File: config.mk
export PLATFORM = ihp-sg13g2
export DESIGN_NAME = universal_shift_reg
export DESIGN_NICKNAME = d
export VERILOG_FILES = /design/src/rtl/universal_shift_reg.sv
export SDC_FILE = /design/constraint.sdc
export NUM_CORES = 1
export LEC_CHECK = 0
export BUFFER_PORTS_ARGS = -buffer_cell sg13g2_buf_2
export CAP_MARGIN = 5
export CORE_AREA = 30 30 93 96
export DETAILED_ROUTE_END_ITERATION = 10
export DIE_AREA = 0 0 123 126
export PLACE_DENSITY = 0.68
export SLEW_MARGIN = 25
export SYNTH_ARGS = -nofsm -noshare
export SYNTH_HDL_FRONTEND = slang
export SYNTH_SLANG_ARGS = --single-unit
File: constraint.sdc
create_clock -name clk -period 2.1 [get_ports clk]
set_input_delay 0.21 -clock clk [delete_from_list [all_inputs] [get_ports clk]]
set_output_delay 0.21 -clock clk [all_outputs]
set_load 0.02 [all_outputs]
File: src/rtl/universal_shift_reg.sv
// Universal shift register: hold / shift right / shift left / parallel load, plus an
// automatic load-and-serial-out sequence. Define USR_ROTATE_EN to rotate instead of filling from sin.
module universal_shift_reg #(
  parameter int WIDTH = 8,
  parameter int CNT_W = $clog2(WIDTH + 1)
) (
  input  logic             clk,
  input  logic             rst_n,
  input  logic             en,
  input  logic [1:0]       mode,
  input  logic             start,
  input  logic [WIDTH-1:0] d,
  input  logic             sin,
  output logic [WIDTH-1:0] q,
  output logic             sout,
  output logic             busy,
  output logic             done
);

  typedef enum logic [1:0] {
    IDLE  = 2'd0,
    SHIFT = 2'd1,
    DONE  = 2'd2
  } state_t;

  state_t           state_reg, state_next;
  logic [WIDTH-1:0] q_reg, q_next;
  logic [CNT_W-1:0] cnt_reg, cnt_next;
  logic             busy_reg, done_reg;
  logic             fill_bit;

`ifdef USR_ROTATE_EN
  assign fill_bit = q_reg[0];
`else
  assign fill_bit = sin;
`endif

  // State register; en gates every update so a paused sequence loses no bit.
  always_ff @(posedge clk or negedge rst_n) begin
    if (!rst_n) begin
      state_reg <= IDLE;
    end else if (en) begin
      state_reg <= state_next;
    end
  end

  always_comb begin
    state_next = state_reg;
    case (state_reg)
      IDLE:    if (start) state_next = SHIFT;
      SHIFT:   if (cnt_reg == CNT_W'(1)) state_next = DONE;
      DONE:    state_next = IDLE;
      default: state_next = IDLE;
    endcase
  end

  always_comb begin
    q_next   = q_reg;
    cnt_next = cnt_reg;
    case (state_reg)
      IDLE: begin
        if (start) begin
          q_next   = d;
          cnt_next = CNT_W'(WIDTH);
        end else begin
          case (mode)
            2'b01:   q_next = {sin, q_reg[WIDTH-1:1]};
            2'b10:   q_next = {q_reg[WIDTH-2:0], sin};
            2'b11:   q_next = d;
            default: q_next = q_reg;
          endcase
        end
      end
      SHIFT: begin
        q_next   = {fill_bit, q_reg[WIDTH-1:1]};
        cnt_next = cnt_reg - CNT_W'(1);
      end
      default: begin
        q_next   = q_reg;
        cnt_next = cnt_reg;
      end
    endcase
  end

  // busy/done are registered from the next state so they line up with state_reg.
  always_ff @(posedge clk or negedge rst_n) begin
    if (!rst_n) begin
      q_reg    <= '0;
      cnt_reg  <= '0;
      busy_reg <= 1'b0;
      done_reg <= 1'b0;
    end else if (en) begin
      q_reg    <= q_next;
      cnt_reg  <= cnt_next;
      busy_reg <= (state_next != IDLE);
      done_reg <= (state_next == DONE);
    end
  end

  assign q    = q_reg;
  assign sout = q_reg[0];
  assign busy = busy_reg;
  assign done = done_reg;

endmodule

==> metrics.md <==
| Metric | Value |
|---|---|
| CTS Sinks | 15 |
| Total power | between 0.001 and 0.0015 W |
| Main combinational cell family by area after synthesis | multiplexers |
| Req. time, crit path | 2.16 ns |
| Die Width | 123 um |
| Share of layout cells above drive strength 1 | between 30% and 40% |
| Nets@finish | about 130 |
| Post-synth top area share | between 40% and 50% |
| TAP cells | 0 |
| DRC | 0 |
| Clk slew on worst S/H paths | approximately 0.05 ns |
| XOR/XNOR Fraction of Synth Area | 0% |
| Unique masters post-synth | 22 |
| Area delta synth->final | 16.94% |
| VDD IR max | around 1600 uV |
| Via count | approximately 680 |
| Pin count of the biggest net entering global routing | 9 |
| GRT Overall Usage | under 10% |
| Initial antenna violation count | 0 |
| Slew HR | just under 80% |
| PostCTS Resize Cnt | 0 |
| Power Density | approximately 580 mW/mm^2 |
| Antenna Nets Post-Route | 0 |
| Part of the cycle the worst path needs | between 50% and 60% |
| Postcts setup bufs | 0 |
| Crit Path Max Fanout | 8 |
| Max stage delay on crit path | 0.27 ns |
| Final setup fails | 0 |
| Data arrival, critical path | between 1 and 1.5 ns |
| Max-fanout violation count | 0 |
| Mux cell area share after synthesis | between 20% and 30% |
| Chip Height | about 130 um |
| ANT cells | 0 |
| Cell Area, Synth | 0.001553 mm^2 |
| Vias/cell | about 6 |
| Critical path type | reg -> reg |
| TNS Setup | 0 ns |
| Core area | 0.004010 mm^2 |
| Number of flip-flops in the largest register | 8 |
| Clk root buf | buf_2 |
| CP delay by family, top | multiplexers |
| Final hold vios | 0 |
| Critical path, cell by cell | nand2b_2 -> o21ai_1 -> mux2_1 -> mux2_1 |
| Lkg Pwr | 147.7 nW |
| # Max-Cap Violations | 0 |
| Slowest cell on crit path | mux2_1 |
| Tmin final | 1.102 ns |
| WL per Instance | just under 30 um |
| Startpoint Class | flop |
| Total global routing overflow | 0 |
| Simple-gate share of the synthesized area | between 15 and 20% |
| # IOs | 26 |
| Area leader, netlist | dfrbpq_1 |
| Unrepaired setup endpoints after global routing | false |
| Syn avg cell area | about 19 um^2 |
| Die ar. | between 0.015 and 0.02 mm^2 |
| CP endpoint kind | flop |
| DRT Wirelength | about 3.2 mm |
| Clock Skew | 0.007320 ns |
| Detailed-router iteration count before antenna repair | 4 |
| Register area share after synthesis | 47.32% |
| Slew Viols, Final | 0 |
| Worst-Skew Late Latency | between 0.15 and 0.2 ns |
| CTS Hold Buffers Added | 0 |
| Largest cells by area after synthesis | dfrbpq_1, mux2_1, o21ai_1 |
| CTS tree | built |
| Starting DRT DRC Count | 14 |
| Top_reg_cell synth | dfrbpq_1 |
| Crit path buf inv count | 0 |
| Compound-cell area share of the yosys netlist | 9.458% |
| Input/output buffers | 25 |
| Design Area, Final | ~0.0018 mm^2 |
| Hold Path Class | in -> reg |
| Synthesis-stage register bit count | 15 |
| Final RePlAce weighted congestion | about 0.55 |
| Maximum clock rate | slightly above 900 MHz |
| # H-tree levels | 2 |
| Initial core utilization | roughly two fifths |
| Syn Inst Count | 80 |
| Worst Tran Pin Value | approximately 0.52 ns |
| Num CTS Buffers | 5 |
| Status | finished, final reports clean |
| Syn Nets | between 90 and 100 |
| CTS max path bufs | 2 |
| Vias in the first global route | about 730 |
| Post-DP HPWL | between 2 and 3 mm |
| First-pass GRT wire length | just under 5 mm |
| Synth warn | 1 |
| Std-Cell Rows | 17 |
| Cell repeated most along the worst path | mux2_1 |
| Area post-placement | 0.001765 mm^2 |
[report_power, final]
group	internal [W]	switching (W)	total, W
combinational	0.000180	0.000164	0.000344
clock	0.0000485	0.0000655	0.000114
sequential	0.000535	0.0000663	0.000601
[through the flow]
stage	std cells	utilization (%)	worst slack, ns	hold WS, ns
after CTS	110	45.29	0.9797	0.1982
after global routing	110	45.29	0.9404	0.1959
after detailed placement	104	44.03	0.8399	0.2846
after global placement	104	44.03	0.9055	0.2838
after floorplan	80	-	1.161	0.2761
final	110	45.29	0.9979	0.2019
[placed cells by master, fill, tap and decap left out, types with 2 or more instances in the layout]
| master | synthesis | routed |
|---|---|---|
| buf_2 | 0 | 30 |
| mux2_1 | 21 | 21 |
| dfrbpq_1 | 15 | 15 |
| o21ai_1 | 9 | 9 |
| inv_1 | 4 | 5 |
| nand2b_1 | 4 | 4 |
| nor2b_1 | 3 | 3 |
| nor2_2 | 2 | 2 |
| nand2b_2 | 2 | 2 |
| nor4_1 | 2 | 2 |
| or2_1 | 2 | 2 |
| and2_1 | 2 | 2 |
| a21oi_1 | 2 | 2 |
| a22oi_1 | 2 | 2 |
| a21o_1 | 2 | 2 |
[worst reg2reg max path: stages, from the launching register on]
cell	delay, ns
dfrbpq_1	0.23
nand2b_2	0.14
o21ai_1	0.22
mux2_1	0.27
mux2_1	0.12
[path summary, 6_finish.rpt]
path,start,end,slack (ns),cells past startpoint
max in group asynchronous,rst_n,q[1],1.52,2
max reg2reg,state_reg[1],q[4],1.0,4
max,state_reg[1],q[4],1.0,4
min in group asynchronous,rst_n,state_reg[0],0.28,1
min,en,busy,0.20,2
min reg2reg,busy,busy,0.30,2
[Yosys cell counts, drive strengths merged, types with 2 or more instances]
cell type / number
dfrbpq: 15
o21ai: 9
or2: 2
and2: 2
nor2b: 4
a21o: 2
buf: 2
inv: 4
a21oi: 2
nor2: 3
nand2b: 6
nor4: 3
mux2: 21
a22oi: 2
[kinds of logic (layout without fill, tap and decap cells)]
logic type,count (synthesis),in the layout
simple gates,23,23
compound gates,15,15
buf+inv,6,36
mux,21,21
flops,15,15
[per-layer routing]
metal	share of wire [%]	track usage, %	routed length, um
Metal3	51	5.335	1622
Metal5	0	0	0
Metal4	0.28	0	9
Metal2	49	6.424	1576
[cell type report]
class	instances	area (um^2)
Timing Repair Buffer	26	234.1
Inverter	4	21.77
Clock inverter	1	5.443
Multi-Input combinational cell	59	774.7
Fill cell	242	2194
Sequential cell	15	734.8
Clock buffer	5	45.36
No activity file was read; power rests on OpenSTA's default activity.
